The PDK used here is ASAP7 with modified .lib files: the timing, capacitance and power values were changed, while the .lef, .gds and wire RC files are unchanged. All results below are for the modified .lib, and differ from what the original PDK gives.

## src/rtl/debug_uart_tx_framer.sv

```systemverilog
// debug_uart_tx_framer
// Transmit side of the debug-unit host link. It frames debug responses as
// byte packets and sends every byte as 8N1 UART (start, 8 data bits LSB
// first, stop) on uart_tx.
//   OK packet     : [OP_OK]
//   SIGNAL packet : [OP_SIGNAL, pc[7:0], pc[15:8], pc[23:16], pc[31:24],
//                    signals[7:0], ..., signals[8*SIG_BYTES-1 -: 8]]
// Optional feature macro: DEBUG_TX_CHECKSUM_EN. When it is defined, every
// packet gets one trailing byte equal to the XOR of all earlier bytes of
// that packet, including the opcode.
//
// Ports
//   clk       in   system clock
//   rst_n     in   synchronous active-low reset
//   ok_req    in   request an OP_OK packet (sampled only while req_ready=1)
//   sig_req   in   request an OP_SIGNAL packet (sampled only while req_ready=1)
//   pc        in   program counter, captured when sig_req is accepted
//   signals   in   signal snapshot, captured when sig_req is accepted
//   req_ready out  high in IDLE with nothing pending
//   busy      out  high from acceptance until the last stop bit ends
//   pkt_done  out  one-cycle pulse after a packet's final stop bit
//   uart_tx   out  serial line, idles high
//
// CLKS_PER_BIT must be at least 2: the final stop-bit cycle is spent in NEXT.

module debug_uart_tx_framer #(
    parameter int unsigned CLKS_PER_BIT = 868,
    parameter int unsigned SIG_BYTES    = 4,
    parameter logic [7:0]  OP_SIGNAL    = 8'h01,
    parameter logic [7:0]  OP_OK        = 8'h02
) (
    input  logic                   clk,
    input  logic                   rst_n,
    input  logic                   ok_req,
    input  logic                   sig_req,
    input  logic [31:0]            pc,
    input  logic [8*SIG_BYTES-1:0] signals,
    output logic                   req_ready,
    output logic                   busy,
    output logic                   pkt_done,
    output logic                   uart_tx
);

    localparam int unsigned CNT_W     = (CLKS_PER_BIT > 1) ? $clog2(CLKS_PER_BIT) : 1;
    localparam int unsigned IDX_W     = $clog2(6 + SIG_BYTES);
    localparam int unsigned PAY_BYTES = 5 + SIG_BYTES;
`ifdef DEBUG_TX_CHECKSUM_EN
    localparam int unsigned CSUM_BYTES = 1;
`else
    localparam int unsigned CSUM_BYTES = 0;
`endif
    localparam int unsigned OK_LAST  = CSUM_BYTES;
    localparam int unsigned SIG_LAST = PAY_BYTES - 1 + CSUM_BYTES;

    localparam logic [CNT_W-1:0] CNT_LAST     = CNT_W'(CLKS_PER_BIT - 1);
    localparam logic [CNT_W-1:0] CNT_STOP_END = CNT_W'(CLKS_PER_BIT - 2);

    typedef enum logic [2:0] {
        IDLE,
        START,
        DATA,
        STOP,
        NEXT
    } state_t;

    state_t                 state;
    logic [CNT_W-1:0]       cnt;
    logic [2:0]             bit_idx;
    logic [IDX_W-1:0]       byte_idx;
    logic [7:0]             shreg;
    logic                   pkt_sig;
    logic                   sig_pending;
    logic [31:0]            pc_q;
    logic [8*SIG_BYTES-1:0] sig_q;
`ifdef DEBUG_TX_CHECKSUM_EN
    logic [7:0]             csum_q;
`endif

    logic [8*PAY_BYTES-1:0] payload_c;
    logic [IDX_W-1:0]       next_idx_c;
    logic [IDX_W-1:0]       last_idx_c;
    logic                   last_c;
    logic [7:0]             next_byte_c;

    // Signal packet payload laid out in transmit order, byte 0 = opcode.
    assign payload_c  = {sig_q, pc_q, OP_SIGNAL};
    assign next_idx_c = byte_idx + IDX_W'(1);
    assign last_idx_c = pkt_sig ? IDX_W'(SIG_LAST) : IDX_W'(OK_LAST);
    assign last_c     = (byte_idx == last_idx_c);

    // Byte to load when advancing to the next byte of the current packet.
    always_comb begin
        next_byte_c = 8'h00;
        for (int i = 1; i < int'(PAY_BYTES); i++) begin
            if (next_idx_c == IDX_W'(i)) begin
                next_byte_c = payload_c[8*i +: 8];
            end
        end
`ifdef DEBUG_TX_CHECKSUM_EN
        if (next_idx_c == last_idx_c) begin
            next_byte_c = csum_q;
        end
`endif
    end

    // Framer FSM: packet sequencing, bit timing and registered outputs.
    always_ff @(posedge clk) begin
        if (!rst_n) begin
            state       <= IDLE;
            cnt         <= '0;
            bit_idx     <= '0;
            byte_idx    <= '0;
            shreg       <= '0;
            pkt_sig     <= 1'b0;
            sig_pending <= 1'b0;
            pc_q        <= '0;
            sig_q       <= '0;
`ifdef DEBUG_TX_CHECKSUM_EN
            csum_q      <= '0;
`endif
            req_ready   <= 1'b1;
            busy        <= 1'b0;
            pkt_done    <= 1'b0;
            uart_tx     <= 1'b1;
        end else begin
            pkt_done <= 1'b0;
            case (state)
                IDLE: begin
                    if (ok_req || sig_req) begin
                        // ok_req wins; a simultaneous sig_req is parked as pending.
                        state       <= START;
                        cnt         <= '0;
                        bit_idx     <= '0;
                        byte_idx    <= '0;
                        pkt_sig     <= ~ok_req;
                        sig_pending <= ok_req & sig_req;
                        shreg       <= ok_req ? OP_OK : OP_SIGNAL;
`ifdef DEBUG_TX_CHECKSUM_EN
                        csum_q      <= ok_req ? OP_OK : OP_SIGNAL;
`endif
                        if (sig_req) begin
                            pc_q  <= pc;
                            sig_q <= signals;
                        end
                        req_ready   <= 1'b0;
                        busy        <= 1'b1;
                        uart_tx     <= 1'b0;
                    end
                end

                START: begin
                    if (cnt == CNT_LAST) begin
                        cnt     <= '0;
                        bit_idx <= '0;
                        state   <= DATA;
                        uart_tx <= shreg[0];
                    end else begin
                        cnt <= cnt + CNT_W'(1);
                    end
                end

                DATA: begin
                    if (cnt == CNT_LAST) begin
                        cnt <= '0;
                        if (bit_idx == 3'd7) begin
                            state   <= STOP;
                            uart_tx <= 1'b1;
                        end else begin
                            bit_idx <= bit_idx + 3'd1;
                            shreg   <= {1'b0, shreg[7:1]};
                            uart_tx <= shreg[1];
                        end
                    end else begin
                        cnt <= cnt + CNT_W'(1);
                    end
                end

                // Stop bit minus its last cycle; NEXT supplies that final cycle.
                STOP: begin
                    cnt <= cnt + CNT_W'(1);
                    if (cnt == CNT_STOP_END) begin
                        state <= NEXT;
                    end
                end

                // Last stop-bit cycle: pick the next byte or finish the packet
                // so the following start bit has no idle gap.
                NEXT: begin
                    cnt     <= '0;
                    bit_idx <= '0;
                    if (!last_c) begin
                        state    <= START;
                        byte_idx <= next_idx_c;
                        shreg    <= next_byte_c;
`ifdef DEBUG_TX_CHECKSUM_EN
                        csum_q   <= csum_q ^ next_byte_c;
`endif
                        uart_tx  <= 1'b0;
                    end else begin
                        pkt_done <= 1'b1;
                        if (sig_pending) begin
                            sig_pending <= 1'b0;
                            state       <= START;
                            byte_idx    <= '0;
                            pkt_sig     <= 1'b1;
                            shreg       <= OP_SIGNAL;
`ifdef DEBUG_TX_CHECKSUM_EN
                            csum_q      <= OP_SIGNAL;
`endif
                            uart_tx     <= 1'b0;
                        end else begin
                            state     <= IDLE;
                            busy      <= 1'b0;
                            req_ready <= 1'b1;
                            uart_tx   <= 1'b1;
                        end
                    end
                end

                default: begin
                    state     <= IDLE;
                    busy      <= 1'b0;
                    req_ready <= 1'b1;
                    uart_tx   <= 1'b1;
                end
            endcase
        end
    end

endmodule

```

## config.mk

```make
export PLATFORM = asap7
export DESIGN_NAME = debug_uart_tx_framer
export DESIGN_NICKNAME = d
export VERILOG_FILES = /design/src/rtl/debug_uart_tx_framer.sv
export SDC_FILE = /design/constraint.sdc
export NUM_CORES = 1
export LEC_CHECK = 0
export BC_NLDM_LIB_FILES = /design/modified/asap7sc7p5t_AO_RVT_FF_nldm_211120.lib /design/modified/asap7sc7p5t_INVBUF_RVT_FF_nldm_220122.lib /design/modified/asap7sc7p5t_OA_RVT_FF_nldm_211120.lib /design/modified/asap7sc7p5t_SIMPLE_RVT_FF_nldm_211120.lib /design/modified/asap7sc7p5t_SEQ_RVT_FF_nldm_220123.lib
export BUFFER_PORTS_ARGS = -buffer_cell BUFx2_ASAP7_75t_R
export CAP_MARGIN = 30
export CORE_ASPECT_RATIO = 2
export CORE_MARGIN = 1
export CORE_UTILIZATION = 40
export CORNER = BC
export DETAILED_ROUTE_END_ITERATION = 10
export SLEW_MARGIN = 20
export SYNTH_ARGS = -nofsm -noshare
export SYNTH_HDL_FRONTEND = slang
export SYNTH_SLANG_ARGS = --single-unit
```

## constraint.sdc

```tcl
# times in ps, capacitances in fF
create_clock -name clk -period 290 [get_ports clk]
set_input_delay 87 -clock clk [delete_from_list [all_inputs] [get_ports clk]]
set_output_delay 87 -clock clk [all_outputs]
set_load 1 [all_outputs]
```

## asap7_excerpts/config.mk

```make
# Some lines of asap7/config.mk
# A value set with ?= is a default, which the design's own settings replace.
export DONT_USE_CELLS          = *x1p*_ASAP7* *xp*_ASAP7*
export DONT_USE_CELLS          += SDF* ICG*
export IO_PLACER_H             ?= M4
export IO_PLACER_V             ?= M5
export PLACE_DENSITY ?= 0.60
export MIN_ROUTING_LAYER       ?= M2
export MIN_CLK_ROUTING_LAYER   ?= M4
export MAX_ROUTING_LAYER       ?= M7
```

## asap7_excerpts/tech.lef

```lef
# Some lines of asap7/lef/asap7_tech_1x_201209.lef
LAYER M2
  TYPE ROUTING ;
  DIRECTION HORIZONTAL ;
  WIDTH 0.018 ;
  PITCH 0.045 0.036 ;
END M2
LAYER M3
  TYPE ROUTING ;
  DIRECTION VERTICAL ;
  PITCH 0.036 ;
  WIDTH 0.018 ;
END M3
LAYER M4
  TYPE ROUTING ;
  DIRECTION HORIZONTAL ;
  PITCH 0.048 ;
  WIDTH 0.024 ;
END M4
LAYER M5
  TYPE ROUTING ;
  DIRECTION VERTICAL ;
  PITCH 0.048 ;
  WIDTH 0.024 ;
END M5
LAYER M6
  TYPE ROUTING ;
  DIRECTION HORIZONTAL ;
  PITCH 0.064 ;
  WIDTH 0.032 ;
END M6
LAYER M7
  TYPE ROUTING ;
  DIRECTION VERTICAL ;
  PITCH 0.064 ;
  WIDTH 0.032 ;
  TYPE ROUTING ;
  DIRECTION VERTICAL ;
END M7
# Some lines of asap7/lef/asap7sc7p5t_28_R_1x_220121a.lef
SITE asap7sc7p5t
  CLASS CORE ;
  SIZE 0.054 BY 0.270 ;
END asap7sc7p5t
```

## asap7_excerpts/setRC.tcl

```tcl
# Some lines of asap7/setRC.tcl
# Resistance in kohm and capacitance in fF, per um of wire. Final timing uses extracted values instead.
set_layer_rc -layer M2 -resistance 4.62311E-02 -capacitance 1.84542E-01
set_layer_rc -layer M3 -resistance 3.63251E-02 -capacitance 1.53955E-01
set_layer_rc -layer M4 -resistance 2.03083E-02 -capacitance 1.89434E-01
set_layer_rc -layer M5 -resistance 1.93005E-02 -capacitance 1.71593E-01
set_layer_rc -layer M6 -resistance 1.18619E-02 -capacitance 1.76146E-01
set_layer_rc -layer M7 -resistance 1.25311E-02 -capacitance 1.47030E-01
set_wire_rc -signal -resistance 3.23151E-02 -capacitance 1.73323E-01
set_wire_rc -clock -resistance 5.13971E-02 -capacitance 1.44549E-01
```

## asap7_excerpts/modified/cells.lib

```liberty
/* modified .lib (not the original values) */
/* Excerpt of the modified library that the flow read. Cells: for some kinds of gate, the type with
   the most total area after synthesis of the first run. Some cells of the worst setup path after
   synthesis of the first run are included. Some of that path's arcs have their delay table, with
   only the index points near the path's slews and loads. Further tables are examples, with their
   first few index points only. Units and nominal conditions, the same in each file, are given once.
   Other cells, attributes and tables are omitted. */
/* /design/modified/asap7sc7p5t_AO_RVT_FF_nldm_211120.lib (modified) */
library (asap7sc7p5t_AO_RVT_FF_nldm_211120) {
  delay_model : table_lookup;
  capacitive_load_unit (1,ff);
  leakage_power_unit : "1pW";
  time_unit : "1ps";
  voltage_unit : "1V";
  nom_voltage : 0.77;
  lu_table_template (delay_template_7x7_x1) {
    variable_1 : input_net_transition;
    variable_2 : total_output_net_capacitance;
  }
  cell (AO211x2_ASAP7_75t_R) {
    area : 0.23328;
    pin (Y) {
      direction : output;
      function : "(A1 * A2) + (B) + (C)";
      timing () {
        related_pin : "A1";
        timing_sense : positive_unate;
        timing_type : combinational;
        cell_fall (delay_template_7x7_x1) {
          index_1 ("10, 20");
          index_2 ("2.88, 5.76, 11.52");
          values ( \
            "17.6933, 21.2724, 27.5633", \
            "19.0929, 22.6864, 28.96" \
          );
        }
      }
    }
    pin (A1) {
      direction : input;
      capacitance : 0.669357;
      rise_capacitance : 0.658924;
      fall_capacitance : 0.669357;
    }
    pin (A2) {
      direction : input;
      capacitance : 0.634278;
      rise_capacitance : 0.628254;
      fall_capacitance : 0.634278;
    }
    pin (B) {
      direction : input;
      capacitance : 0.605535;
      rise_capacitance : 0.595274;
      fall_capacitance : 0.605535;
    }
    pin (C) {
      direction : input;
      capacitance : 0.632524;
      rise_capacitance : 0.632524;
      fall_capacitance : 0.631178;
    }
  }
  cell (AO21x1_ASAP7_75t_R) {
    area : 0.08748;
    leakage_power () {
      value : 105.799;
    }
    pin (Y) {
      direction : output;
      function : "(A1 * A2) + (B)";
    }
    pin (A1) {
      direction : input;
      capacitance : 0.415405;
      rise_capacitance : 0.415405;
      fall_capacitance : 0.40977;
    }
    pin (A2) {
      direction : input;
      capacitance : 0.424896;
      rise_capacitance : 0.424896;
      fall_capacitance : 0.424781;
    }
    pin (B) {
      direction : input;
      capacitance : 0.42509;
      rise_capacitance : 0.419968;
      fall_capacitance : 0.42509;
    }
  }
}
/* /design/modified/asap7sc7p5t_INVBUF_RVT_FF_nldm_220122.lib (modified) */
library (asap7sc7p5t_INVBUF_RVT_FF_nldm_211120) {
  lu_table_template (delay_template_7x7_x1) {
    variable_1 : input_net_transition;
    variable_2 : total_output_net_capacitance;
  }
  cell (BUFx2_ASAP7_75t_R) {
    area : 0.0729;
    leakage_power () {
      value : 116.551;
    }
    pin (Y) {
      direction : output;
      function : "A";
    }
    pin (A) {
      direction : input;
      capacitance : 0.438552;
      rise_capacitance : 0.438552;
      fall_capacitance : 0.438297;
    }
  }
  cell (BUFx3_ASAP7_75t_R) {
    area : 0.08748;
    pin (Y) {
      direction : output;
      function : "A";
      timing () {
        related_pin : "A";
        timing_sense : positive_unate;
        timing_type : combinational;
        cell_rise (delay_template_7x7_x1) {
          index_1 ("5, 10");
          index_2 ("2.88, 5.76");
          values ( \
            "11.9436, 14.5517", \
            "13.2998, 15.898" \
          );
        }
      }
    }
    pin (A) {
      direction : input;
      capacitance : 0.52707;
      rise_capacitance : 0.526958;
      fall_capacitance : 0.52707;
    }
  }
  cell (INVx1_ASAP7_75t_R) {
    area : 0.04374;
    leakage_power () {
      value : 46.9673;
    }
    pin (Y) {
      direction : output;
      function : "!A";
      timing () {
        related_pin : "A";
        timing_sense : negative_unate;
        timing_type : combinational;
        cell_rise (delay_template_7x7_x1) {
          index_1 ("5, 10");
          index_2 ("0.72, 1.44, 2.88");
          values ( \
            "4.73622, 6.5371, 10.0635", \
            "6.08402, 8.07062, 11.5811" \
          );
        }
      }
    }
    pin (A) {
      direction : input;
      capacitance : 0.587996;
      rise_capacitance : 0.587963;
      fall_capacitance : 0.587996;
    }
  }
}
/* /design/modified/asap7sc7p5t_OA_RVT_FF_nldm_211120.lib (modified) */
library (asap7sc7p5t_OA_RVT_FF_nldm_211120) {
  lu_table_template (delay_template_7x7_x1) {
    variable_1 : input_net_transition;
    variable_2 : total_output_net_capacitance;
  }
  power_lut_template (power_template_7x7_x1) {
    variable_1 : input_transition_time;
    variable_2 : total_output_net_capacitance;
  }
  cell (OA211x2_ASAP7_75t_R) {
    area : 0.11664;
    leakage_power () {
      value : 216.444;
    }
    pin (Y) {
      direction : output;
      function : "(A1 * B * C) + (A2 * B * C)";
      timing () {
        related_pin : "A1";
        timing_sense : positive_unate;
        timing_type : combinational;
        cell_rise (delay_template_7x7_x1) {
          index_1 ("5, 10");
          index_2 ("1.44, 2.88, 5.76");
          values ( \
            "13.7449, 15.7929, 19.1754", \
            "14.7529, 16.7329, 20.1317" \
          );
        }
      }
      internal_power () {
        related_pin : "C";
        when : "(!A1 * A2 * B)";
        rise_power (power_template_7x7_x1) {
          index_1 ("5, 10");
          index_2 ("1.44, 2.88, 5.76");
          values ( \
            "0.391831, 0.402074, 0.41784", \
            "0.388197, 0.398094, 0.413996" \
          );
        }
      }
    }
    pin (A1) {
      direction : input;
      capacitance : 0.487049;
      rise_capacitance : 0.482975;
      fall_capacitance : 0.487049;
    }
    pin (A2) {
      direction : input;
      capacitance : 0.513377;
      rise_capacitance : 0.51306;
      fall_capacitance : 0.513377;
    }
    pin (B) {
      direction : input;
      capacitance : 0.393315;
      rise_capacitance : 0.393315;
      fall_capacitance : 0.387262;
    }
    pin (C) {
      direction : input;
      capacitance : 0.402535;
      rise_capacitance : 0.402535;
      fall_capacitance : 0.395228;
    }
  }
}
/* /design/modified/asap7sc7p5t_SIMPLE_RVT_FF_nldm_211120.lib (modified) */
library (asap7sc7p5t_SIMPLE_RVT_FF_nldm_250407) {
  lu_table_template (delay_template_7x7) {
    variable_1 : input_net_transition;
    variable_2 : total_output_net_capacitance;
  }
  power_lut_template (power_template_7x7) {
    variable_1 : input_transition_time;
    variable_2 : total_output_net_capacitance;
  }
  cell (AND2x2_ASAP7_75t_R) {
    area : 0.08748;
    cell_leakage_power : 149.879;
    leakage_power () {
      value : 149.879;
    }
    pin (Y) {
      direction : output;
      function : "(A * B)";
    }
    pin (A) {
      direction : input;
      capacitance : 0.475043;
      rise_capacitance : 0.475043;
      fall_capacitance : 0.465558;
    }
    pin (B) {
      direction : input;
      capacitance : 0.484689;
      rise_capacitance : 0.483957;
      fall_capacitance : 0.484689;
    }
  }
  cell (AND2x4_ASAP7_75t_R) {
    area : 0.1458;
    pin (Y) {
      direction : output;
      function : "(A * B)";
      timing () {
        related_pin : "B";
        timing_sense : positive_unate;
        timing_type : combinational;
        cell_rise (delay_template_7x7) {
          index_1 ("5, 10, 20");
          index_2 ("2.88, 5.76, 11.52");
          values ( \
            "10.6774, 12.5744, 15.8543", \
            "11.7848, 13.6788, 16.9586", \
            "13.7442, 15.6494, 18.9282" \
          );
        }
      }
    }
    pin (A) {
      direction : input;
      capacitance : 0.947764;
      rise_capacitance : 0.947764;
      fall_capacitance : 0.928771;
    }
    pin (B) {
      direction : input;
      capacitance : 0.913332;
      rise_capacitance : 0.911711;
      fall_capacitance : 0.913332;
    }
  }
  cell (NAND2x1_ASAP7_75t_R) {
    area : 0.08748;
    cell_leakage_power : 84.7064;
    leakage_power () {
      value : 84.7064;
    }
    pin (Y) {
      direction : output;
      function : "(!A) + (!B)";
      timing () {
        related_pin : "A";
        timing_sense : negative_unate;
        timing_type : combinational;
        cell_rise (delay_template_7x7) {
          index_1 ("5, 10, 20");
          index_2 ("0.72, 1.44");
          values ( \
            "6.5917, 8.29362", \
            "7.98488, 9.69697", \
            "10.4502, 12.4873" \
          );
        }
      }
      internal_power () {
        related_pin : "B";
        rise_power (power_template_7x7) {
          index_1 ("5, 10");
          index_2 ("0.72, 1.44, 2.88");
          values ( \
            "0.401438, 0.438901, 0.473179", \
            "0.366135, 0.398638, 0.436444" \
          );
        }
      }
    }
    pin (A) {
      direction : input;
      capacitance : 1.04661;
      rise_capacitance : 1.04661;
      fall_capacitance : 1.01395;
    }
    pin (B) {
      direction : input;
      capacitance : 1.04813;
      rise_capacitance : 1.04657;
      fall_capacitance : 1.04813;
    }
  }
  cell (NOR2x1_ASAP7_75t_R) {
    area : 0.08748;
    cell_leakage_power : 61.011;
    leakage_power () {
      value : 61.011;
    }
    pin (Y) {
      direction : output;
      function : "(!A * !B)";
    }
    pin (A) {
      direction : input;
      capacitance : 0.91513;
      rise_capacitance : 0.88431;
      fall_capacitance : 0.91513;
    }
    pin (B) {
      direction : input;
      capacitance : 0.92752;
      rise_capacitance : 0.92752;
      fall_capacitance : 0.925873;
    }
  }
  cell (NOR2x2_ASAP7_75t_R) {
    area : 0.1458;
    pin (Y) {
      direction : output;
      function : "(!A * !B)";
      timing () {
        related_pin : "B";
        timing_sense : negative_unate;
        timing_type : combinational;
        cell_fall (delay_template_7x7) {
          index_1 ("10, 20");
          index_2 ("1.44, 2.88");
          values ( \
            "8.72054, 11.1159", \
            "10.8113, 13.9791" \
          );
        }
      }
    }
    pin (A) {
      direction : input;
      capacitance : 1.77098;
      rise_capacitance : 1.71258;
      fall_capacitance : 1.77098;
    }
    pin (B) {
      direction : input;
      capacitance : 1.87033;
      rise_capacitance : 1.87033;
      fall_capacitance : 1.86678;
    }
  }
  cell (OR3x1_ASAP7_75t_R) {
    area : 0.08748;
    cell_leakage_power : 80.0874;
    leakage_power () {
      value : 80.0874;
    }
    pin (Y) {
      direction : output;
      function : "(A) + (B) + (C)";
    }
    pin (A) {
      direction : input;
      capacitance : 0.62101;
      rise_capacitance : 0.62101;
      fall_capacitance : 0.619844;
    }
    pin (B) {
      direction : input;
      capacitance : 0.582528;
      rise_capacitance : 0.571387;
      fall_capacitance : 0.582528;
    }
    pin (C) {
      direction : input;
      capacitance : 0.613955;
      rise_capacitance : 0.601505;
      fall_capacitance : 0.613955;
    }
  }
  cell (OR4x1_ASAP7_75t_R) {
    area : 0.10206;
    pin (Y) {
      direction : output;
      function : "(A) + (B) + (C) + (D)";
      timing () {
        related_pin : "D";
        timing_sense : positive_unate;
        timing_type : combinational;
        cell_fall (delay_template_7x7) {
          index_1 ("10, 20, 40, 80");
          index_2 ("2.88, 5.76, 11.52");
          values ( \
            "28.0955, 34.6715, 46.3889", \
            "29.352, 35.9161, 47.6466", \
            "31.4317, 38.0518, 49.7957", \
            "34.4226, 41.1856, 53.1189" \
          );
        }
      }
    }
    pin (A) {
      direction : input;
      capacitance : 0.624084;
      rise_capacitance : 0.624084;
      fall_capacitance : 0.622611;
    }
    pin (B) {
      direction : input;
      capacitance : 0.582963;
      rise_capacitance : 0.572037;
      fall_capacitance : 0.582963;
    }
    pin (C) {
      direction : input;
      capacitance : 0.581717;
      rise_capacitance : 0.569683;
      fall_capacitance : 0.581717;
    }
    pin (D) {
      direction : input;
      capacitance : 0.598921;
      rise_capacitance : 0.585836;
      fall_capacitance : 0.598921;
    }
  }
  cell (XOR2x2_ASAP7_75t_R) {
    area : 0.16038;
    cell_leakage_power : 219.231;
    leakage_power () {
      value : 219.231;
    }
    pin (Y) {
      direction : output;
      function : "(A * !B) + (!A * B)";
      timing () {
        related_pin : "B";
        timing_sense : non_unate;
        timing_type : combinational;
        cell_rise (delay_template_7x7) {
          index_1 ("10, 20");
          index_2 ("1.44, 2.88");
          values ( \
            "24.6303, 27.1773", \
            "27.5017, 30.0464" \
          );
        }
      }
    }
    pin (A) {
      direction : input;
      capacitance : 0.816577;
      rise_capacitance : 0.75335;
      fall_capacitance : 0.816577;
    }
    pin (B) {
      direction : input;
      capacitance : 0.887027;
      rise_capacitance : 0.887027;
      fall_capacitance : 0.881664;
    }
  }
}
/* /design/modified/asap7sc7p5t_SEQ_RVT_FF_nldm_220123.lib (modified) */
library (asap7sc7p5t_SEQ_RVT_FF_nldm_220123) {
  lu_table_template (delay_template_7x7) {
    variable_1 : input_net_transition;
    variable_2 : total_output_net_capacitance;
  }
  power_lut_template (passive_power_template_7x1) {
    variable_1 : input_transition_time;
  }
  cell (DFFHQNx1_ASAP7_75t_R) {
    area : 0.2916;
    leakage_power () {
      value : 212.484;
    }
    pin (QN) {
      direction : output;
      function : "IQN";
      timing () {
        related_pin : "CLK";
        timing_sense : non_unate;
        timing_type : rising_edge;
        cell_rise (delay_template_7x7) {
          index_1 ("5, 10");
          index_2 ("0.72, 1.44, 2.88");
          values ( \
            "37.4679, 41.1657, 47.2115", \
            "39.2139, 42.8674, 48.9201" \
          );
        }
      }
    }
    pin (CLK) {
      direction : input;
      capacitance : 0.349747;
      rise_capacitance : 0.346691;
      fall_capacitance : 0.349747;
      internal_power () {
        when : "(!D * !QN)";
        fall_power (passive_power_template_7x1) {
          index_1 ("5, 10, 20");
          values ( \
            "0.729938, 0.724046, 0.718802" \
          );
        }
      }
    }
    pin (D) {
      direction : input;
      capacitance : 0.416305;
      rise_capacitance : 0.416305;
      fall_capacitance : 0.414902;
    }
    ff (IQN,IQNN) {
      clocked_on : "CLK";
      next_state : "!D";
    }
  }
}
```

(results with the modified .lib)
======== Word level (Yosys, flattened, before mapping) ========
Index checks and enable logic that the tools add are counted.
operators by class
  equality and inequality tests ........... 26
  add/subtract/negate cells ............... 3
  mux-type cells .......................... 58
  reductions and logical operators ........ 19
  bitwise operators ....................... 4
operators by type and width
  operator                                                                number
  8-bit two-way mux                                                       13
  10-bit case mux with 4 select lines                                     1
  3-bit two-way mux                                                       9
  8-bit case mux with 3 select lines                                      1
  10-bit equality test (second input constant)                            2
  10-bit two-way mux                                                      2
  1-bit two-way mux                                                       19
  2-bit != test (second input constant)                                   9
  4-bit by 3-bit equality test with 1-bit output (second input constant)  4
  4-bit two-way mux                                                       4
  3-bit case mux with 5 select lines                                      1
  5-bit AND reduction                                                     3
  3-bit case mux with 4 select lines                                      1
  4-bit AND reduction                                                     3
  10-bit by 1-bit adder with 10-bit output (second input constant)        1
  3-bit AND reduction                                                     3
  4-bit by 2-bit equality test with 1-bit output (second input constant)  2
  4-bit case mux with 2 select lines                                      1
  4-bit nonzero test                                                      2
  3-bit by 2-bit equality test with 1-bit output (second input constant)  2
  3-bit equality test (second input constant)                             2
  1-bit case mux with 3 select lines                                      2
  1-bit case mux with 5 select lines                                      1
  4-bit by 1-bit adder with 4-bit output (second input constant)          1
  17 further kinds                                                        21
word-level totals
  input port bits ......................... 68
  output and inout port bits .............. 4
  bits in registers ....................... 98

======== Logic depth before layout (Yosys ltp) ========
Gate-level depths: netlist of the first run.
  depth after elaboration ................. 12
  mapped depth ............................ 10

======== Least setup slack after synthesis of the first run ========
OpenSTA, ideal clock, no wires.
  kind .................................... in2reg
  start point ............................. in sig_req
  end point ............................... reg cnt[8]
  path slack .............................. 41.9 ps
  data arrival time ....................... 231.8 ps
  stages on the path ...................... 7
  library setup time ...................... 16.4 ps
  required time ........................... 273.6 ps
  cell sequence ........................... BUFx3 NOR2x2 AO211x2 OR5x1 OR4x1 XOR2x2 AND2x4
on the way
  word-level cells in the longest chain between the ends .. 3
RTL lines
  item                           line  text
  from (decl)                    35    input logic sig_req,
  1-bit logical OR               129   if (ok_req || sig_req) begin
  2-bit != test (no line)        --
  2-bit AND reduction (no line)  --
  to (signal assigned)           158   cnt <= cnt + CNT_W'(1);
  to (signal assigned)           174   cnt <= cnt + CNT_W'(1);
  to (signal assigned)           180   cnt <= cnt + CNT_W'(1);
  to (decl)                      67    logic [CNT_W-1:0] cnt;
No other way between the ends.
A chain may end at the register's enable or synchronous reset.

======== Worst setup path in the final report of the first run ========
  start point ............................. reg state[0]
  end point ............................... reg cnt[8]
on the way
  word-level cells in the longest chain between the ends .. 4
  elaborated cells on any way between the ends .. 10
  classes of those cells .................. eq/ne: 5; mux: 1; reduce/logical: 4
RTL lines
  item                                                                                                              line  text
  from (decl)                                                                                                       66    state_t state;
  from (signal assigned)                                                                                            109   state <= IDLE;
  from (signal assigned)                                                                                            131   state <= START;
  from (signal assigned)                                                                                            155   state <= DATA;
  3-bit by 2-bit equality test with 1-bit output or 3-bit by 1-bit equality test with 1-bit output (tied branches)  127   case (state)
  2-bit OR reduction (no line)                                                                                      --
  4-bit nonzero test (no line)                                                                                      --
  2-bit AND reduction (no line)                                                                                     --
Several ways; a longest one is shown, not always the timed one.

======== Cells and area after synthesis of the first run, for the excerpt's cell types ========
cells by type
  cell              number  area of all instances (um^2)
  DFFHQNx1          98      28.577
  OA211x2           78      9.098
  NAND2x1           93      8.136
  BUFx2             34      2.479
  AO21x1            22      1.925
  AND2x2            19      1.662
  OR3x1             15      1.312
  INVx1             28      1.225
  XOR2x2            6       0.962
  OR4x1             8       0.816
  BUFx3             5       0.437
  NOR2x1            5       0.437
  AO211x2           1       0.233
  AND2x4            1       0.146
  NOR2x2            1       0.146
  other types (21)  104     12.495
  total             518     70.086

======== Worst setup path after synthesis of the first run, arc by arc ========
OpenSTA, ideal clock, no wires.
launch
  kind .................................... in2reg
  input arrival ........................... 87.0 ps
arcs
  cell     arc    edges       slew at the input (ps)  fanout  load (fF)  arc delay (ps)
  BUFx3    A->Y   rise->rise  0.0                     8       5.48       12.9
  NOR2x2   B->Y   rise->fall  12.6                    3       2.15       10.6
  AO211x2  A1->Y  fall->fall  11.3                    5       3.51       18.6
  OR5x1    E->Y   fall->fall  11.2                    6       4.18       37.1
  OR4x1    D->Y   fall->fall  24.1                    4       2.97       30.0
  XOR2x2   B->Y   fall->rise  17.8                    1       0.91       25.9
  AND2x4   B->Y   rise->rise  7.5                     1       0.42       9.6
end of the path
  data arrival time ....................... 231.8 ps
  required time ........................... 273.6 ps
  path slack .............................. 41.9 ps

(results with the modified .lib)
==> results.txt, run 1 <==
----------------------------------------------------
[Clocking]
  Clock insertion delay at the later pin of the skew report ... between 40 and 50 ps
  Clock sink total ... 98
  Clock root buffer ... BUFx4
  Buffer depth of the longest clock path ... 2
  Setup Buffers After CTS ... 0
  Clock tree from TritonCTS ... done
  Resized cells post-CTS ... 0
  H-Tree Depth ... 3
  Total CTS buffers ... 9
  Reg clk slew, reported paths ... 16 ps
  Post-CTS Hold Buffers ... 0

[Yosys]
  Async set-reset flop share out of synthesis ... 0%
  Cell type contributing the most total cell area after synthesis ... DFFHQNx1
  Top flip-flop cell by instance count after synthesis ... DFFHQNx1
  Most repeated cell in the gate-level netlist after synthesis ... DFFHQNx1
  Share of Yosys cell area claimed by the top area cell type ... 40.77%
  Number of distinct library cell variants in the gate-level netlist after synthesis ... 36
  Number of storage elements in the synthesis netlist ... between 90 and 100
  Most common library cells after synthesis ... 98 x DFFHQNx1, 93 x NAND2x1, 78 x OA211x2
  Net Count, Synth ... 586
  Post-synthesis instance area ... about 70 sq um
  Portion of the post-synthesis area used by sequential elements ... approximately two fifths
  Cell count after synthesis ... between 500 and 600
  Count of yosys warnings during synthesis ... 1
  Most area-consuming cells after synthesis ... DFFHQNx1 41%, OA211x2 13%, NAND2x1 12%, BUFx2 3.5%, AO21x1 2.7%
  Avg Inst Size Synth ... roughly 0.14 sq um

[Timing]
  Post-layout minimum cycle time ... approximately 220 ps
  Worst Max-Slew Pin Slew ... around 84 ps
  Final setup vio count ... 0
  Final worst-path cycle share ... 77.02%
  Skew final ... approximately 3 ps
  Max Freq ... roughly 4.5 GHz
  Fin Hold WS ... 45.23 ps
  Number of hold-slack violations in the final timing report ... 0
  Worst slew margin relative to its limit ... 73.82%
  Accumulated negative setup slack ... 0 ps
  Final max-slew violation count ... 0
  Setup repair after global routing missed its margin ... false

[Placement]
  Placer congestion estimate ... roughly 0.54
  HPWL after DPL ... between 1 and 1.5 mm
  Buffers added on ports ... between 70 and 80

[Critical path]
  Path type of the worst setup path ... register to register
  Worst EP required ... about 320 ps
  Data arrival time of the critical path ... ~260 ps
  Kind of launch point of the worst setup path ... register
  Kind of capture point of the worst setup path ... register
  Slack of the worst reg-to-reg path ... ~67 ps
  CP Max Fanout ... 11

[Route]
  Routed len/inst ... just under 2 um
  Post-route M2 wirelength ... between 500 and 600 um
  DRC violations left ... 0
  Number of nets with antenna violations after detailed routing ... 0
  WL final ... 1.421 mm
  M3 wire length ... around 700 um
  M4 layer wire length in the routed design ... 92 um
  DRC marker count from the first detailed-route iteration ... 149
  Detailed-route vias per instance ... 6.707
  Number of vias in the routed layout ... around 4800
  First-pass iteration count of the detailed router ... 4

[Finish]
  Antenna diodes ... 0
  Area growth from synthesis to layout ... 13.27%
  Core occupancy in the finished layout ... between 40% and 50%
  Nets ... between 600 and 700
  Fraction of layout cells with a size suffix above 1 ... approximately two fifths

[Run status]
  Outcome ... completed

[Run]
  Maxcap violations ... 0

[GRT]
  Global Route Usage Sum ... ~7.5%
  Largest net degree at the start of global routing ... 54
  Global-route wire length before repair ... around 2.2 mm
  Global route total overflow ... 0
  Via count of the first global-routing pass ... 4584

[Floorplan]
  Rows ... 69
  Die width ... between 10 and 15 um
  Starting Density ... between 40% and 50%
  Total die area ... between 200 and 250 sq um
  Placeable core region ... 173.0 sq um
  Boundary Pins ... 72
  Die Height ... 20.72 um

[Pwr]
  LEAKAGE ... just over 70 nW
  Areal power density over the cells ... 23350 mW/mm^2
  Largest voltage drop on the vdd net ... between 0.004 and 0.005 V

[Worst hold path]
  Hold/Removal Path Class ... register to register

----------------------------------------------------
## flip-flops by register name, summed over array words and instances, names as in the netlist
name,count
uart_tx,1
sig_q,32
shreg,8
pc_q,32
sig_pending,1
state,3
pkt_done,1
cnt,10
pkt_sig,1
busy,1
req_ready,1
bit_idx,3
byte_idx,4
## worst paths after layout
path	from	to	cells past startpoint
hold reg to reg	uart_tx$_SDFFE_PN1P_	uart_tx$_SDFFE_PN1P_	3
setup / recovery	state[0]$_SDFFE_PN0P_	cnt[8]$_SDFFE_PN0P_	7
setup reg to reg	state[0]$_SDFFE_PN0P_	cnt[8]$_SDFFE_PN0P_	7
hold / removal	uart_tx$_SDFFE_PN1P_	uart_tx$_SDFFE_PN1P_	3
## layer usage
layer / track usage (%) / up-vias / share of wire [%]
M1: - / 1970 / -
M2: 17.29 / 2594 / 41
M3: 14.75 / 195 / 49
M4: 1.998 / 43 / 6.5
M5: 2.492 / 0 / 3.3
M6: 0 / 0 / 0
M7: 0 / - / 0
## kinds of logic after synthesis
family | Yosys count | synth area share [%]
and+or+nand+nor | 180 | 23.40
AOI/OAI and AO/OA | 164 | 27.98
DFF | 98 | 40.77
buffers and inverters | 69 | 6.241
xor gates and xnor gates | 7 | 1.602
## cells in the final DEF (no fill, tap or decap), types with 3 or more instances in the layout
master     n
NOR2x1     5
OA22x2     9
BUFx3     11
AO32x1     5
XOR2x2     6
OAI22x1    8
INVx1     28
OA211x2   78
OAI21x1   14
OA21x2     8
AOI21x1    7
OR3x1     15
BUFx4      9
AND3x1    18
OR4x1      8
BUFx2     71
AND4x1     5
NAND2x1   92
OR5x1      3
AO221x1    3
OR2x2      7
OA222x2    5
AO21x1    22
DFFHQNx1  98
BUFx6f     3
AND2x2    19
## final cells by class
class,count,area (sq um)
timing repair buffer,85,6.576
multi-input combinational,351,37.19
sequential,98,28.58
clock inverter,6,0.4374
inverter,28,1.225
clock buffer,10,1.356
fill,915,93.65
tap,138,4.024
## stage by stage
| step | instance area, sq um | setup WS [ps] | total power [W] | instances |
|---|---|---|---|---|
| final | 79.39 | 66.63 | 0.001854 | 716 |
| after CTS | 79.39 | 68.56 | 0.001862 | 716 |
| after global placement | 77.59 | 30.25 | 0.001599 | 700 |
| after global routing | 79.39 | 63.12 | 0.001917 | 716 |
| after floorplan | 70.09 | 41.87 | 0.001528 | 518 |
| after detailed placement | 77.59 | 28.93 | 0.001601 | 700 |
## worst max-delay path, stage by stage (launching register included)
cell and delay, ps:
DFFHQNx1 38, BUFx3 18, AND3x1 26, AO211x2 23
OR5x1 39, OR4x1 31, XOR2x2 27, AND2x4 10
## power by group
part	internal [W]	total [W]	switching, W
sequential	0.000723	0.000808	0.0000850
combinational	0.000467	0.000776	0.000309
clock	0.000129	0.000270	0.000141
total	0.00132	0.00185	0.000535
No activity file was read; power rests on OpenSTA's default activity.
==> run 2, diff against run 1 <==
clock period = 230 ps   (was 290 ps; I/O delays follow)
(results with the modified .lib)
==> run 2 against run 1 <==
  * Die area unchanged
  * Final cell count increased by 0.98%
  * Register-to-register slack got worse by 35 ps
  * Sequential share of layout area decreased by 0.33 points
  * Maximum frequency increased by 13%
  * First-iteration DRC count decreased by 11%
  * Combinational power increased by 27%
  * Sequential power increased by 27%
  * Critical path depth increased by 1
  * Utilization increased by 0.43 points
  * Cell area increased by 0.94%
==> results.txt, run 2 (synthesized netlist as in run 1, its figures left out) <==
----------------------------------------------------
[Route]
  Number of vias in the routed layout ... roughly 4900
  Routed len/inst ... about 2.0 um
  M3 wire length ... 740 um
  DRC marker count from the first detailed-route iteration ... 133
  DRC violations left ... 0
  First-pass iteration count of the detailed router ... 4
  Number of nets with antenna violations after detailed routing ... 0
  WL final ... about 1.4 mm
  M4 layer wire length in the routed design ... ~90 um
  Post-route M2 wirelength ... about 570 um
  Detailed-route vias per instance ... 6.845

[Timing]
  Number of hold-slack violations in the final timing report ... 0
  Post-layout minimum cycle time ... around 200 ps
  Final worst-path cycle share ... a little under nine tenths
  Max Freq ... around 5.0 GHz
  Setup ws final ... about 32 ps
  Setup repair after global routing missed its margin ... false
  Worst Max-Slew Pin Slew ... between 70 and 80 ps
  Skew final ... roughly 3.2 ps
  Worst slew margin relative to its limit ... a little under 80%
  Fin Hold WS ... about 36 ps
  Accumulated negative setup slack ... 0 ps
  Final max-slew violation count ... 0
  Final setup vio count ... 0

[Worst hold path]
  Worst Hold Launch ... signals[9]
  Cell depth of the worst hold path ... 2
  Worst hold endpoint ... sig_q[9]$_SDFFE_PN0P_
  Hold/Removal Path Class ... input port to register

[Clocking]
  Setup Buffers After CTS ... 0
  Clock tree from TritonCTS ... done
  Resized cells post-CTS ... 0
  Reg clk slew, reported paths ... approximately 17 ps
  Clock root buffer ... BUFx4
  Buffer depth of the longest clock path ... 2
  Clock insertion delay at the later pin of the skew report ... approximately 42 ps
  Total CTS buffers ... 9
  Clock sink total ... 98
  H-Tree Depth ... 3
  Post-CTS Hold Buffers ... 0

[Floorplan]
  Die width ... roughly 11 um
  Rows ... a little under 70
  Boundary Pins ... 72
  Total die area ... between 200 and 250 sq um
  Placeable core region ... around 170 sq um
  Die Height ... between 20 and 25 um
  Starting Density ... about two fifths

[Finish]
  Most common library cell in the layout ignoring fill and taps ... DFFHQNx1
  Nets ... approximately 650
  Area growth from synthesis to layout ... 14.33%
  Area taken by flip-flops and latches ... ~29 sq um
  Leading cell types in the layout, fill and taps excluded ... 98 x DFFHQNx1, 92 x NAND2x1, 78 x OA211x2
  Area of combinational cells with multiple inputs ... roughly 37 sq um
  Fraction of layout cells with a size suffix above 1 ... a little over two fifths
  Fillers ... roughly 940
  Antenna diodes ... 0
  Top Registers ... pc_q x32, sig_q x32, cnt x10

[Critical path]
  Number of cells on the critical path ... 8
  Largest delay contributor family on the critical path ... flip-flops
  Kind of launch point of the worst setup path ... register
  Cells along the critical path ... AND3x1 > BUFx3 > NAND2x1 > OAI21x1 > AO221x1 > BUFx3 > OR3x1 > OA211x2
  Sum of buffers and inverters on the critical path ... 2
  CP Max Fanout ... 16
  Kind of capture point of the worst setup path ... register
  Data arrival time of the critical path ... between 200 and 250 ps
  Cell with the biggest individual delay on the critical path ... DFFHQNx1
  Dominant cell type by count on the critical path ... BUFx3
  Worst EP required ... ~270 ps
  Endpoint of the worst register-to-register path ... shreg[0]$_SDFFE_PN0P_
  Reg2reg path depth ... 8
  Critical R2R Launch ... state[2]$_SDFFE_PN0P_
  Slack of the worst reg-to-reg path ... 32 ps
  Path type of the worst setup path ... register to register
  Delay of the slowest cell on the worst path ... about 63 ps

[Pwr]
  Pint ... 0.001701 W
  Share of total power consumed by net switching ... 28.48%
  Switching pwr ... about 0.00068 W
  Sequential fraction of design power ... a little over two fifths
  Areal power density over the cells ... 29690 mW/mm^2
  Combinational group share of total power ... 41.5%
  LEAKAGE ... about 73 nW
  Clock power share ... 15.2%
  Largest voltage drop on the vdd net ... approximately 0.007 V

[GRT]
  Global-route wire length before repair ... 2.285 mm
  Largest net degree at the start of global routing ... 43
  Most used routing layer ... M2
  GR Layer Usage M2 ... ~17%
  Global-route track usage on M4 ... approximately 2.4%
  Via count of the first global-routing pass ... 4734
  M3 Use GR ... between 15 and 20%
  Global route total overflow ... 0
  Global Route Usage Sum ... 7.674%

[Placement]
  Buffers added on ports ... between 70 and 80
  HPWL after DPL ... 1.080 mm
  Placer congestion estimate ... approximately 0.55
  Placement Setup Slack ... around 8.5 ps

[Run]
  Maxcap violations ... 0

[Run status]
  Outcome ... completed

----------------------------------------------------
## run 2: cell count changes in the layout (fill, tap and decap cells not counted), sizes merged
cell | previous run | this run
BUF | 95 | 105
INV | 34 | 31
## run 2: cell type report
cell class / count / share of cell area (%)
clock buffers: 13 / 2.165
multi-input cells: 351 / 46.42
repair buffers: 92 / 8.897
clock inverters: 3 / 0.3093
flip-flops and latches: 98 / 35.66
well taps: 138 / 5.022
inverters: 28 / 1.528
## run 2: how the worst max path moves through the flow
stage	start	to	slack, ps
after floorplan	sig_req	cnt[8]$_SDFFE_PN0P_	5
after global placement	ok_req	cnt[8]$_SDFFE_PN0P_	11
after detailed placement	ok_req	cnt[8]$_SDFFE_PN0P_	9
after CTS	state[2]$_SDFFE_PN0P_	shreg[0]$_SDFFE_PN0P_	31
after global routing	state[2]$_SDFFE_PN0P_	shreg[1]$_SDFFE_PN0P_	25
final	state[2]$_SDFFE_PN0P_	shreg[0]$_SDFFE_PN0P_	32
## run 2: per-layer routing
layer | part of all wire [%] | up-vias
M1 | - | 1984
M2 | 39 | 2716
M3 | 51 | 205
M4 | 6.4 | 44
M5 | 3.2 | 0
M6 | 0 | 0
M7 | 0 | -
## run 2: power groups by stage
stage               logic (W)  registers, W  clock network [W]
global placement     0.000976       0.00105                  0
floorplan            0.000903       0.00102                  0
detailed placement   0.000982       0.00105                  0
finish               0.000987       0.00103           0.000362
CTS                  0.000986       0.00103           0.000368
global route          0.00103       0.00104           0.000387
## run 2: per-stage QoR
step / cell area (sq um) / std cells / util [%] / power (W)
finish: 80.13 / 723 / 46.31 / 0.002379
global route: 80.13 / 723 / 46.31 / 0.002455
CTS: 80.13 / 723 / 46.31 / 0.002386
detailed placement: 78.15 / 707 / 45.16 / 0.002034
global placement: 78.15 / 707 / 45.16 / 0.002031
floorplan: 70.09 / 518 / - / 0.001927
==> run 3, diff against run 2 <==
==> constraint.sdc (replaced) <==
# times in ps, capacitances in fF
create_clock -name clk -period 230 [get_ports clk]
set_input_delay 46 -clock clk [delete_from_list [all_inputs] [get_ports clk]]
set_output_delay 46 -clock clk [all_outputs]
set_load 1 [all_outputs]
(results with the modified .lib)
==> run 3 against run 2 <==
  * Utilization is 0.37 points higher
  * Via count down 1.4%
  * Sequential share of layout area decreased by 0.28 points
  * Maximum frequency rose by 0.45%
  * Clock skew about the same
  * Global-route usage down 0.19 points
  * Total power rose by 2.9%
  * First-iteration DRC count grew 25%
  * Sequential power hardly changed
  * Worst hold slack lost 22 ps
  * Worst setup slack better by 0.89 ps
  * Register-to-register slack about the same
  * Critical path type unchanged
  * Largest cell class unchanged
  * Highest routed layer unchanged
==> results.txt, run 3 (synthesized netlist as in run 1, its figures left out) <==
----------------------------------------------------
[Clocking]
  Post-CTS Hold Buffers ... 0
  Setup Buffers After CTS ... 0
  Clock tree from TritonCTS ... done
  Clock insertion delay at the later pin of the skew report ... roughly 42 ps
  Clock sink total ... 98
  Reg clk slew, reported paths ... approximately 18 ps
  Clock root buffer ... BUFx4
  Buffer depth of the longest clock path ... 2
  Resized cells post-CTS ... 0
  H-Tree Depth ... 3
  Total CTS buffers ... 9

[Route]
  Detailed-route vias per instance ... approximately 6.7
  Number of nets with antenna violations after detailed routing ... 0
  DRC violations left ... 0
  First-pass iteration count of the detailed router ... 4
  WL final ... about 1.4 mm
  Routed len/inst ... 1.946 um
  DRC marker count from the first detailed-route iteration ... ~170
  Number of vias in the routed layout ... roughly 4900

[GRT]
  Largest net degree at the start of global routing ... 52
  Global Route Usage Sum ... 7.482%
  Via count of the first global-routing pass ... approximately 4600
  Global-route wire length before repair ... around 2.2 mm
  Global route total overflow ... 0

[Finish]
  Area growth from synthesis to layout ... 15.25%
  Nets ... 648
  Leading cell types in the layout, fill and taps excluded ... 98 x DFFHQNx1, 92 x NAND2x1, 78 x OA211x2
  Top Registers ... pc_q x32, sig_q x32, cnt x10
  Fillers ... 900
  Most common library cell in the layout ignoring fill and taps ... DFFHQNx1
  Fraction of layout cells with a size suffix above 1 ... approximately 42%
  Antenna diodes ... 0

[Timing]
  Number of hold-slack violations in the final timing report ... 0
  Final setup vio count ... 0
  Worst slew margin relative to its limit ... between 70% and 80%
  Setup ws final ... 32.64 ps
  Skew final ... 3.191 ps
  Setup repair after global routing missed its margin ... false
  Max Freq ... 5.067 GHz
  Worst Max-Slew Pin Slew ... about 79 ps
  Final max-slew violation count ... 0
  Final worst-path cycle share ... 85.81%
  Post-layout minimum cycle time ... 197.4 ps
  Accumulated negative setup slack ... 0 ps

[Floorplan]
  Placeable core region ... 173.0 sq um
  Die width ... about 11 um
  Total die area ... about 240 sq um
  Starting Density ... between 40% and 50%
  Die Height ... 20.72 um
  Boundary Pins ... a little over 70
  Rows ... 69

[Pwr]
  Largest voltage drop on the vdd net ... slightly above 0.007 V
  Areal power density over the cells ... 30310 mW/mm^2
  LEAKAGE ... around 74 nW
  Post-route total power ... 0.002448 W

[Run]
  Maxcap violations ... 0

[Critical path]
  Path type of the worst setup path ... register to register
  Kind of capture point of the worst setup path ... register
  Slack of the worst reg-to-reg path ... 33 ps
  Kind of launch point of the worst setup path ... register
  Data arrival time of the critical path ... 233 ps
  Worst EP required ... about 270 ps
  CP Max Fanout ... 8

[Placement]
  Placer congestion estimate ... 0.5548
  HPWL after DPL ... about 1.1 mm
  Buffers added on ports ... about 70
  Placement Setup Slack ... a little over 20 ps

[Worst hold path]
  Hold/Removal Path Class ... input port to register

[Run status]
  Outcome ... completed

----------------------------------------------------
==> run 3: changes by cell type in the layout (fill, tap and decap cells not counted), sizes merged <==
cell	change
BUF	+1
INV	-1
==> run 3: power by group <==
| group | leakage (nW) | internal [W] | total [W] | switching (W) |
|---|---|---|---|---|
| Combinational | 48.4 | 0.000605 | 0.000998 | 0.000392 |
| Sequential | 22.3 | 0.000911 | 0.00102 | 0.000110 |
| Clock | 2.92 | 0.000260 | 0.000429 | 0.000169 |
| Total | 73.7 | 0.00178 | 0.00245 | 0.000672 |
==> run 3: path summary, 6_finish.rpt <==
path / depth (start not counted) / endpoint / from
worst max-delay path: 6 / cnt[8]$_SDFFE_PN0P_ / state[0]$_SDFFE_PN0P_
worst max register to register: 6 / cnt[8]$_SDFFE_PN0P_ / state[0]$_SDFFE_PN0P_
worst min-delay path: 2 / sig_q[24]$_SDFFE_PN0P_ / signals[24]
worst min register to register: 2 / cnt[4]$_SDFFE_PN0P_ / cnt[4]$_SDFFE_PN0P_
==> run 3: stage by stage <==
| stage | hold slack, ps | utilization, % | cells | area [sq um] |
|---|---|---|---|---|
| final | 14.04 | 46.68 | 723 | 80.77 |
| after detailed placement | 43.70 | 45.26 | 707 | 78.32 |
| after floorplan | 42.39 | - | 518 | 70.09 |
| after global placement | 44.40 | 45.26 | 707 | 78.32 |
| after CTS | 13.19 | 46.68 | 723 | 80.77 |
| after global routing | 11.15 | 46.68 | 723 | 80.77 |
==> run 3: critical path, cell delays in order (launching register included) <==
cell and delay, ps:
DFFHQNx1 60, AND3x1 17, AO211x2 19, OR5x1 30
OR4x1 29, XOR2x2 27, AND2x4 10
==> run 3: per-layer routing <==
metal  wire length (um)  global-route usage [%]  up-vias
M2                  587                   17.43     2661
M5                   42                   2.219        0
M7                    0                       0        -
M3                  691                   14.80      190
M1                    -                       -     1984
M4                   86                   2.068       43
M6                    0                       0        0
==> run 3: cell type report <==
cell class / instances / area (sq um) / share of cell area, %
multi-input combinational: 351 / 37.19 / 46.05
timing repair buffer: 92 / 7.305 / 9.043
clock buffer: 14 / 2.289 / 2.834
tap: 138 / 4.024 / 4.982
sequential: 98 / 28.58 / 35.38
inverter: 28 / 1.225 / 1.516
clock inverter: 2 / 0.1604 / 0.1986
